--- src/rtl/seq_alu_exec.sv ---
// Multi-cycle ALU execute unit. Logic and arithmetic ops complete in one cycle.
// Shifts step one bit per cycle through an accumulator before the result is registered.
module seq_alu_exec #(
    parameter int WIDTH = 32
) (
    input  logic             clk,
    input  logic             reset,
    input  logic             flush,
    input  logic             in_valid,
    output logic             in_ready,
    input  logic [3:0]       ALUControl,
    input  logic [WIDTH-1:0] SrcA,
    input  logic [WIDTH-1:0] SrcB,
    output logic             out_valid,
    input  logic             out_ready,
    output logic [WIDTH-1:0] ALUResult,
    output logic             Zero,
    output logic             illegal_op,
    output logic             busy
);
    localparam int SHAMT_W = $clog2(WIDTH);

    localparam logic [3:0] OP_ADD  = 4'd0;
    localparam logic [3:0] OP_SUB  = 4'd1;
    localparam logic [3:0] OP_AND  = 4'd2;
    localparam logic [3:0] OP_OR   = 4'd3;
    localparam logic [3:0] OP_XOR  = 4'd4;
    localparam logic [3:0] OP_SLT  = 4'd5;
    localparam logic [3:0] OP_SLTU = 4'd6;
    localparam logic [3:0] OP_SLL  = 4'd7;
    localparam logic [3:0] OP_SRL  = 4'd8;
    localparam logic [3:0] OP_SRA  = 4'd9;

    typedef enum logic [1:0] {
        S_IDLE,
        S_SHIFT,
        S_DONE
    } state_t;

    state_t             state_q, state_d;
    logic [WIDTH-1:0]   acc_q, acc_d;
    logic [SHAMT_W-1:0] cnt_q, cnt_d;
    logic [3:0]         op_q, op_d;
    logic [WIDTH-1:0]   result_q, result_d;
    logic               zero_q, zero_d;
    logic               illegal_q, illegal_d;

    logic               is_shift;
    logic [SHAMT_W-1:0] shamt;
    logic [WIDTH-1:0]   acc_next;

    // Single-cycle ops; a shift only reaches here with a zero amount, so it passes A through.
    // Illegal codes fall into the default and behave as ADD.
    function automatic logic [WIDTH-1:0] alu_single(input logic [3:0]       op,
                                                    input logic [WIDTH-1:0] a,
                                                    input logic [WIDTH-1:0] b);
        logic signed [WIDTH-1:0] sa;
        logic signed [WIDTH-1:0] sb;
        sa = $signed(a);
        sb = $signed(b);
        case (op)
            OP_SUB:                 return a - b;
            OP_AND:                 return a & b;
            OP_OR:                  return a | b;
            OP_XOR:                 return a ^ b;
            OP_SLT:                 return {{(WIDTH-1){1'b0}}, (sa < sb)};
            OP_SLTU:                return {{(WIDTH-1){1'b0}}, (a < b)};
            OP_SLL, OP_SRL, OP_SRA: return a;
            default:                return a + b;
        endcase
    endfunction

    function automatic logic [WIDTH-1:0] shift_one(input logic [3:0]       op,
                                                   input logic [WIDTH-1:0] v);
        case (op)
            OP_SLL:  return {v[WIDTH-2:0], 1'b0};
            OP_SRL:  return {1'b0, v[WIDTH-1:1]};
            OP_SRA:  return {v[WIDTH-1], v[WIDTH-1:1]};
            default: return v;
        endcase
    endfunction

    assign is_shift = (ALUControl == OP_SLL) || (ALUControl == OP_SRL) ||
                      (ALUControl == OP_SRA);
    assign shamt    = SrcB[SHAMT_W-1:0];
    assign acc_next = shift_one(op_q, acc_q);

    always_comb begin
        state_d   = state_q;
        acc_d     = acc_q;
        cnt_d     = cnt_q;
        op_d      = op_q;
        result_d  = result_q;
        zero_d    = zero_q;
        illegal_d = illegal_q;

        case (state_q)
            S_IDLE: begin
                // A flush in IDLE simply suppresses the accept.
                if (in_valid && !flush) begin
                    if (is_shift && (shamt != '0)) begin
                        acc_d   = SrcA;
                        cnt_d   = shamt;
                        op_d    = ALUControl;
                        state_d = S_SHIFT;
                    end else begin
                        result_d  = alu_single(ALUControl, SrcA, SrcB);
                        zero_d    = (result_d == '0);
                        illegal_d = (ALUControl > OP_SRA);
                        state_d   = S_DONE;
                    end
                end
            end
            S_SHIFT: begin
                if (flush) begin
                    cnt_d   = '0;
                    state_d = S_IDLE;
                end else begin
                    acc_d = acc_next;
                    cnt_d = cnt_q - SHAMT_W'(1);
                    if (cnt_q == SHAMT_W'(1)) begin
                        result_d  = acc_next;
                        zero_d    = (acc_next == '0);
                        illegal_d = 1'b0;
                        state_d   = S_DONE;
                    end
                end
            end
            S_DONE: begin
                if (flush || out_ready) begin
                    state_d = S_IDLE;
                end
            end
            default: state_d = S_IDLE;
        endcase
    end

    always_ff @(posedge clk) begin
        if (reset) begin
            state_q   <= S_IDLE;
            cnt_q     <= '0;
            result_q  <= '0;
            zero_q    <= 1'b0;
            illegal_q <= 1'b0;
        end else begin
            state_q   <= state_d;
            cnt_q     <= cnt_d;
            result_q  <= result_d;
            zero_q    <= zero_d;
            illegal_q <= illegal_d;
        end
    end

    // Shift working registers are only meaningful while in SHIFT.
    always_ff @(posedge clk) begin
        acc_q <= acc_d;
        op_q  <= op_d;
    end

    assign in_ready   = (state_q == S_IDLE);
    assign out_valid  = (state_q == S_DONE);
    assign busy       = (state_q != S_IDLE);
    assign ALUResult  = result_q;
    assign Zero       = zero_q;
    assign illegal_op = illegal_q;

endmodule
--- config.mk ---
export PLATFORM = asap7
export DESIGN_NAME = seq_alu_exec
export DESIGN_NICKNAME = d
export VERILOG_FILES = /design/src/rtl/seq_alu_exec.sv
export SDC_FILE = /design/constraint.sdc
export NUM_CORES = 1
export LEC_CHECK = 0
export BUFFER_PORTS_ARGS = -buffer_cell BUFx2_ASAP7_75t_R
export CAP_MARGIN = 5
export CORE_ASPECT_RATIO = 1.1
export CORE_MARGIN = 1
export CORE_UTILIZATION = 60
export CORNER = TC
export DETAILED_ROUTE_END_ITERATION = 10
export GPL_ROUTABILITY_DRIVEN = 1
export PLACE_DENSITY = 0.86
export SYNTH_ARGS = -nofsm -noshare
export SYNTH_HDL_FRONTEND = slang
export SYNTH_SLANG_ARGS = --single-unit
--- constraint.sdc ---
# times in ps, capacitances in fF
create_clock -name clk -period 622 [get_ports clk]
set_input_delay 62.2 -clock clk [delete_from_list [all_inputs] [get_ports clk]]
set_output_delay 62.2 -clock clk [all_outputs]
set_load 2 [all_outputs]
==> metrics.txt, run 1 <==
post-CTS sizing 0; CTS Buf Count 9; DRT Pass-1 Iters 4; setup TNS 0 ps; register area share after synthesis 0.137; Clock Skews 4.81 ps; fin. max-slew vios 0; worst r2r src op_q[2]; CP Cell Sequence INVx1, OR3x1, BUFx3, NAND2x1, OA21x2, AND4x1, AND4x1, AND5x1, AND4x1, AO21x1, AO32x2; crit-path max FO 33; crit path capture Zero; Min-Delay Path Class input pin to flip-flop; Core Util, Final 0.636; CTS max path bufs 2; Setup Crit Path Kind flip-flop to flip-flop; IO Pins 110; status finished clean; # clock sinks 77; first-pass GRT wire length 6610 um; core area 267 sq um; CP Capture Type flip-flop; Lkg Pwr 138 nW; Worst-path clk slew 27 ps; CTS Hold Bufs 0; H-tree depth 3; Mapped Cells 1,473; die area 343 sq um; commonest cells after routing, fill and taps aside 194 x AO21x1, 126 x AND2x2, 117 x INVx1; min cycle time layout 508 ps; Inserted Diodes 0; gr ovfl total 0; Routed WL 4350 um; commonest non-fill, non-tap cell in the layout AO21x1; Initial Util 0.613; layout filler cell count 1,436; Setup violations, final 0; dpl cells 1,614; register bit count reported by yosys 77; I/O Buffers 109; Largest stage delay, worst path 108 ps; Post-route DRC 0; Arr. time, crit path 563 ps; Nets 1,574; row count 63; post-CTS setup buffer count 0; Worst Tran Pin Value 215 ps; R2R Setup Slk 114 ps; relative slew slack 0.327; Net Count, Synth 1,548; routed vias 14,700; vias in the first global route 13,000; Max IR drop VDD 0.00335 V; ys flop type DFFHQNx1; Setup crit start op_q[2]; Fmax 1970 MHz; fin cells 1,630; Crit path max-delay family simple AND/OR/NAND/NOR gates; RR Endpoint Zero; Clock Latency Late Sink 67 ps; crit share post-route 0.818; Worst Reg-to-Reg Cells 11; Initial DRC Count 420; warnings from Yosys 1; final hold violations 0; Syn Area/Cell 0.111 sq um; Total Power Consumption 0.000850 W; DRT antenna net count 0; Wirelength per Cell 2.67 um; Hold Slack 33.6 ps; area added between synthesis and finish 3.75%; PD cells 5000 mW/mm^2; Yosys cell types 47; share of post-route cells with drive strength above 1 0.435; RSZ-0062 raised after global routing false; HPWL after detailed placement 3420 um; kind of start point of the critical path flip-flop; largest net degree at the start of global routing 65; slowest CP cell NAND2x1; CP Buf/Inv Count 2; Cell Area, Synth 164 sq um; CTS tree built; Via density 9.01; Total GRT Usage 0.149; Root Buffer BUFx4; Die Y 19.3 um; Die Span X 17.8 um; CP dominant cell by count AND4x1; Max Cap Viol 0; Crit path depth 11; WP data required 676 ps; Placer Congestion 0.640; ys async rst share 0
==> per-stage QoR <==
| stage | area, sq um | setup slack (ps) |
|---|---|---|
| after global placement | 168 | 80.5 |
| after detailed placement | 168 | 75.3 |
| after CTS | 170 | 125 |
| final | 170 | 114 |
| after floorplan | 164 | 126 |
| after global routing | 170 | 104 |
==> cell type report <==
type                            count  area, sq um  area share
Timing Repair Buffer              128         9.67      0.0569
Multi-Input combinational cell   1164          127       0.750
Clock buffer                       11         1.11     0.00652
Sequential cell                    77         22.5       0.132
Inverter                          119         5.23      0.0308
Clock inverter                      5        0.423     0.00249
Tap cell                          126         3.67      0.0216
==> Yosys cell counts (2+ instances only) <==
master	count	area share
AND2x2	126	0.067
AND3x1	47	0.025
AND4x1	30	0.019
AND5x1	6	0.0043
AO211x2	2	0.0028
AO21x1	194	0.10
AO221x1	26	0.023
AO222x2	7	0.0075
AO22x1	17	0.014
AO31x2	4	0.0057
AO32x1	35	0.025
AOI211x1	6	0.0064
AOI21x1	33	0.024
AOI221x1	11	0.014
AOI22x1	7	0.0062
BUFx2	101	0.045
BUFx3	5	0.0027
BUFx4f	3	0.0021
BUFx6f	4	0.0036
DFFHQNx1	77	0.14
FAx1	2	0.0025
INVx1	117	0.031
INVx2	2	0.00071
MAJx2	51	0.041
NAND2x1	90	0.048
NAND3x1	5	0.0049
NOR2x1	73	0.039
NOR3x1	3	0.0029
OA211x2	72	0.051
OA21x2	102	0.064
OA222x2	4	0.0043
OA22x2	33	0.029
OA31x2	6	0.0080
OAI21x1	17	0.012
OAI22x1	8	0.0071
OR2x2	19	0.010
OR3x1	32	0.017
OR4x1	9	0.0056
OR5x1	3	0.0021
XNOR2x1	2	0.0021
XNOR2x2	48	0.047
XOR2x2	29	0.028
==> flip-flops by register name (all words and copies together), names as in the netlist <==
| register | count |
|---|---|
| ALUResult | 32 |
| Zero | 1 |
| acc_q | 32 |
| cnt_q | 5 |
| illegal_op | 1 |
| op_q | 4 |
| state_q | 2 |
==> how the worst min path moves through the flow <==
| stage | startpoint | end | cells past startpoint |
|---|---|---|---|
| floorplan | ALUResult[24] | ALUResult[24] | 1 |
| global placement | ALUResult[24] | ALUResult[24] | 1 |
| detailed placement | ALUResult[24] | ALUResult[24] | 1 |
| CTS | reset | ALUResult[24] | 2 |
| global route | reset | ALUResult[24] | 2 |
| finish | reset | ALUResult[24] | 2 |
==> cells by family (layout without fill, tap and decap cells) <==
group / count (synthesis) / in the layout / share of synthesized area
adder cells (fa/ha/maj): 53 / 53 / 0.0434
flip-flops: 77 / 77 / 0.137
buffers and inverters: 232 / 263 / 0.0853
AO/OA/AOI/OAI: 587 / 587 / 0.410
AND/OR/NAND/NOR: 445 / 445 / 0.247
XOR/XNOR: 79 / 79 / 0.0775
==> layer usage <==
layer / global-route usage / routed length (um) / vias up
M7: 0 / 0 / -
M6: 0 / 8 / 0
M5: 0.0422 / 187 / 8
M4: 0.0332 / 696 / 173
M3: 0.308 / 2090 / 1425
M2: 0.337 / 1370 / 7686
M1: - / - / 5401
==> power breakdown <==
part	switching [W]	total [W]	internal, W
logic	0.000246	0.000496	0.000250
clock network	0.0000553	0.0000898	0.0000345
registers	0.0000453	0.000264	0.000219
total	0.000347	0.000850	0.000503
Note: power is estimated with default switching activity, not from simulation.
==> run 2: changes to the inputs <==
==> constraint.sdc (replaced) <==
# times in ps, capacitances in fF
create_clock -name clk -period 520 [get_ports clk]
set_input_delay 52 -clock clk [delete_from_list [all_inputs] [get_ports clk]]
set_output_delay 52 -clock clk [all_outputs]
set_load 2 [all_outputs]
==> metrics.txt, run 2 (synthesized netlist as in run 1, its figures left out) <==
status finished clean; commonest cells after routing, fill and taps aside 194 x AO21x1, 126 x AND2x2, 117 x INVx1; Max IR drop VDD 0.00385 V; routed vias 14,900; Post-route DRC 0; Placer Congestion 0.640; H-tree depth 3; Die Y 19.3 um; Initial DRC Count 608; DRT Pass-1 Iters 5; Inserted Diodes 0; RSZ-0062 raised after global routing false; die area 343 sq um; Initial Util 0.613; relative slew slack 0.373; share of post-route cells with drive strength above 1 0.445; WP data required 572 ps; Sw Share 0.402; area added between synthesis and finish 5.40%; Internal 0.000616 W; fin area 173 sq um; Max Cap Viol 0; Lkg Pwr 142 nW; Wirelength per Cell 2.66 um; final hold violations 0; HPWL after detailed placement 3490 um; Root Buffer BUFx4; Worst Reg-to-Reg Cells 12; DRT antenna net count 0; I/O Buffers 109; crit-path max FO 10; gr ovfl total 0; Worst-path clk slew 24 ps; clock network power share 0.108; post-CTS sizing 0; CTS Hold Bufs 0; Clock Skews 4.88 ps; Logic pwr share 0.583; row count 63; Fmax 2180 MHz; IO Pins 110; Setup violations, final 0; min cycle time layout 459 ps; Placed Instance Area 171 sq um; CTS max path bufs 2; Cells on Worst Hold Path 2; Die Span X 17.8 um; Detail Route M3 WL 2130 um; Routed WL 4410 um; Reg power frac 0.309; P_sw 0.000413 W; Clock Latency Late Sink 65 ps; M2 Routed Length 1330 um; fin. max-slew vios 0; Total GRT Usage 0.150; largest net degree at the start of global routing 65; Setup Crit Path Kind flip-flop to flip-flop; # clock sinks 77; Arr. time, crit path 512 ps; PD cells 5960 mW/mm^2; CP Capture Type flip-flop; commonest non-fill, non-tap cell in the layout AO21x1; Via density 8.99; post-CTS setup buffer count 0; M4 wire len 722 um; setup TNS 0 ps; kind of start point of the critical path flip-flop; CTS tree built; Min-Delay Path Class input pin to flip-flop; core area 267 sq um; first-pass GRT wire length 6670 um; Nets 1,602; vias in the first global route 13,000; Worst Tran Pin Value 201 ps; crit share post-route 0.884; CTS Buf Count 9
## run 2: power groups by stage
| stage | Clock, W | Combinational [W] | Sequential, W |
|---|---|---|---|
| 5_1_grt | 0.000117 | 0.000617 | 0.000321 |
| 3_5_place_dp | 0 | 0.000590 | 0.000324 |
| 2_1_floorplan | 0 | 0.000514 | 0.000313 |
| 6_report | 0.000112 | 0.000600 | 0.000318 |
| 3_3_place_gp | 0 | 0.000584 | 0.000323 |
| 4_1_cts | 0.000112 | 0.000591 | 0.000317 |
## run 2: final timing paths
| check | to | from | slack, ps |
|---|---|---|---|
| hold reg to reg | ALUResult[24] | ALUResult[24] | 59 |
| hold / removal | op_q[3] | ALUControl[3] | 21 |
| setup reg to reg | Zero | state_q[1] | 61 |
| setup / recovery | Zero | state_q[1] | 61 |
## run 2: area by class of cell
| type | instances | area (sq um) |
|---|---|---|
| clock inverters | 2 | 0.190 |
| repair buffers | 156 | 12.3 |
| inverters | 119 | 5.23 |
| multi-input cells | 1164 | 127 |
| clock buffers | 13 | 1.43 |
| well taps | 126 | 3.67 |
| flip-flops and latches | 77 | 22.5 |
| fillers | 1387 | 94.7 |
## run 2: metrics by stage
step,std cells,total power [W],utilization,setup slack [ps],hold slack [ps]
floorplan,1473,0.000827,-,34.4,47.7
global placement,1642,0.000907,0.640,12.2,58.2
detailed placement,1642,0.000914,0.640,8.16,59.6
CTS,1657,0.00102,0.646,65.1,20.1
global route,1657,0.00106,0.646,50.7,18.0
finish,1657,0.00103,0.646,60.5,20.7
## run 2: routing by layer
layer / vias up / share of wire / track usage
M1: 5456 / - / -
M2: 7758 / 0.30 / 0.340
M3: 1481 / 0.48 / 0.309
M4: 203 / 0.16 / 0.0296
M5: 6 / 0.049 / 0.0475
M6: 0 / 0.0020 / 0
M7: - / 0 / 0
## run 2: critical path, cell delays in order (launching register included)
cell and delay, ps:
DFFHQNx1 84, NAND2x2 34, INVx2 12, OA211x2 49, NOR2x2 17, OA21x2 26, AND4x1 33, AND4x1 32
AND4x1 31, AND5x1 43, AND4x1 31, AND3x1 25, AO32x2 27
==> run 3: changes to the inputs <==
--- a/config.mk
+++ b/config.mk
@@ -7,13 +7,13 @@
 export LEC_CHECK = 0
 export BUFFER_PORTS_ARGS = -buffer_cell BUFx2_ASAP7_75t_R
 export CAP_MARGIN = 5
-export CORE_ASPECT_RATIO = 1.1
 export CORE_MARGIN = 1
-export CORE_UTILIZATION = 60
+export CORE_UTILIZATION = 55
 export CORNER = TC
+export CTS_BUF_LIST = BUFx4_ASAP7_75t_R
 export DETAILED_ROUTE_END_ITERATION = 10
 export GPL_ROUTABILITY_DRIVEN = 1
-export PLACE_DENSITY = 0.86
+export PLACE_DENSITY = 0.8
 export SYNTH_ARGS = -nofsm -noshare
 export SYNTH_HDL_FRONTEND = slang
 export SYNTH_SLANG_ARGS = --single-unit
==> metrics.txt, run 3 (synthesized netlist as in run 1, its figures left out) <==
Via density 8.95; Setup violations, final 0; Min-Delay Path Class input pin to flip-flop; commonest cells after routing, fill and taps aside 194 x AO21x1, 126 x AND2x2, 117 x INVx1; slowest CP cell DFFHQNx1; PD cells 5890 mW/mm^2; H-tree depth 3; Placer Congestion 0.619; I/O Buffers 109; Routed WL 4490 um; DRT antenna net count 0; Clock Latency Late Sink 66 ps; Largest stage delay, worst path 85 ps; Clock Skews 5.05 ps; first-pass GRT wire length 6730 um; Total Power Consumption 0.00102 W; kind of start point of the critical path flip-flop; CP Buf/Inv Count 1; CTS max path bufs 2; CP Cell Sequence NAND2x2, INVx2, OA211x2, NOR2x2, OA21x2, AND4x1, AND4x1, AND4x1, AND5x1, AND4x1, AND3x1, AO32x2; core area 293 sq um; RSZ-0062 raised after global routing false; Die Y 19.3 um; gr ovfl total 0; relative slew slack 0.371; share of post-route cells with drive strength above 1 0.447; Initial DRC Count 371; Setup Crit Path Kind flip-flop to flip-flop; Wirelength per Cell 2.70 um; setup TNS 0 ps; Die Span X 19.3 um; # clock sinks 77; crit-path max FO 10; Total GRT Usage 0.143; Crit path max-delay family simple AND/OR/NAND/NOR gates; Worst-path clk slew 26 ps; crit share post-route 0.882; Post-route DRC 0; post-place setup slack 5.88 ps; post-CTS setup buffer count 0; final hold violations 0; commonest non-fill, non-tap cell in the layout AO21x1; Initial Util 0.559; vias in the first global route 12,800; area added between synthesis and finish 5.54%; status finished clean; Max IR drop VDD 0.00216 V; Worst Tran Pin Value 201 ps; routed vias 14,900; dpl cells 1,646; fin area 173 sq um; post-CTS sizing 0; largest net degree at the start of global routing 63; Max Cap Viol 0; Placed Instance Area 171 sq um; CP dominant cell by count AND4x1; Nets 1,606; WP data required 573 ps; Lkg Pwr 142 nW; Final WS setup 61.5 ps; Root Buffer BUFx4; CTS Hold Bufs 0; CP Capture Type flip-flop; DRT Pass-1 Iters 4; fin cells 1,662; Arr. time, crit path 511 ps; CTS Buf Count 9; Inserted Diodes 0; IO Pins 110; CTS tree built; die area 371 sq um; HPWL after detailed placement 3530 um; min cycle time layout 459 ps; row count 63; fin. max-slew vios 0; Fmax 2180 MHz
## run 3: worst reg2reg max path, stage delays in order, from the launching register on
cell      delay, ps
DFFHQNx1         85
NAND2x2          36
INVx2            12
OA211x2          48
NOR2x2           17
OA21x2           25
AND4x1           34
AND4x1           33
AND4x1           31
AND5x1           43
AND4x1           31
AND3x1           25
AO32x2           27
## run 3: metrics by stage
step           utilization  hold slack (ps)
3_3_place_gp         0.585             58.6
6_report             0.590             27.0
5_1_grt              0.590             26.5
2_1_floorplan            -             47.7
3_5_place_dp         0.585             60.0
4_1_cts              0.590             26.3
## run 3: report_power, final
group / leakage [nW] / switching [W] / internal, W
clock network: 1.61 / 0.0000643 / 0.0000363
registers: 17.4 / 0.0000550 / 0.000262
logic: 123 / 0.000296 / 0.000304
total: 142 / 0.000416 / 0.000602
## run 3: final cells by class
class                      instances  area (sq um)
multi-input combinational       1164           127
clock inverter                     7         0.510
sequential                        77          22.5
inverter                         119          5.23
timing repair buffer             160          12.7
tap                              126          3.67
fill                            1639           120
clock buffer                       9         0.919
## run 3: metal layers
metal | track usage | vias to the layer above | wire length [um]
M1 | - | 5464 | -
M2 | 0.336 | 7931 | 1480
M3 | 0.293 | 1319 | 2170
M4 | 0.0341 | 151 | 704
M5 | 0.0269 | 2 | 129
M6 | 0 | 0 | 2
M7 | 0 | - | 0
## run 3: path summary, 6_finish.rpt
| check | startpoint | to | slack [ps] | depth (start not counted) |
|---|---|---|---|---|
| worst max-delay path | state_q[1] | Zero | 61 | 12 |
| worst min-delay path | flush | illegal_op | 27 | 4 |
| worst max register to register | state_q[1] | Zero | 61 | 12 |
| worst min register to register | ALUResult[24] | ALUResult[24] | 60 | 1 |
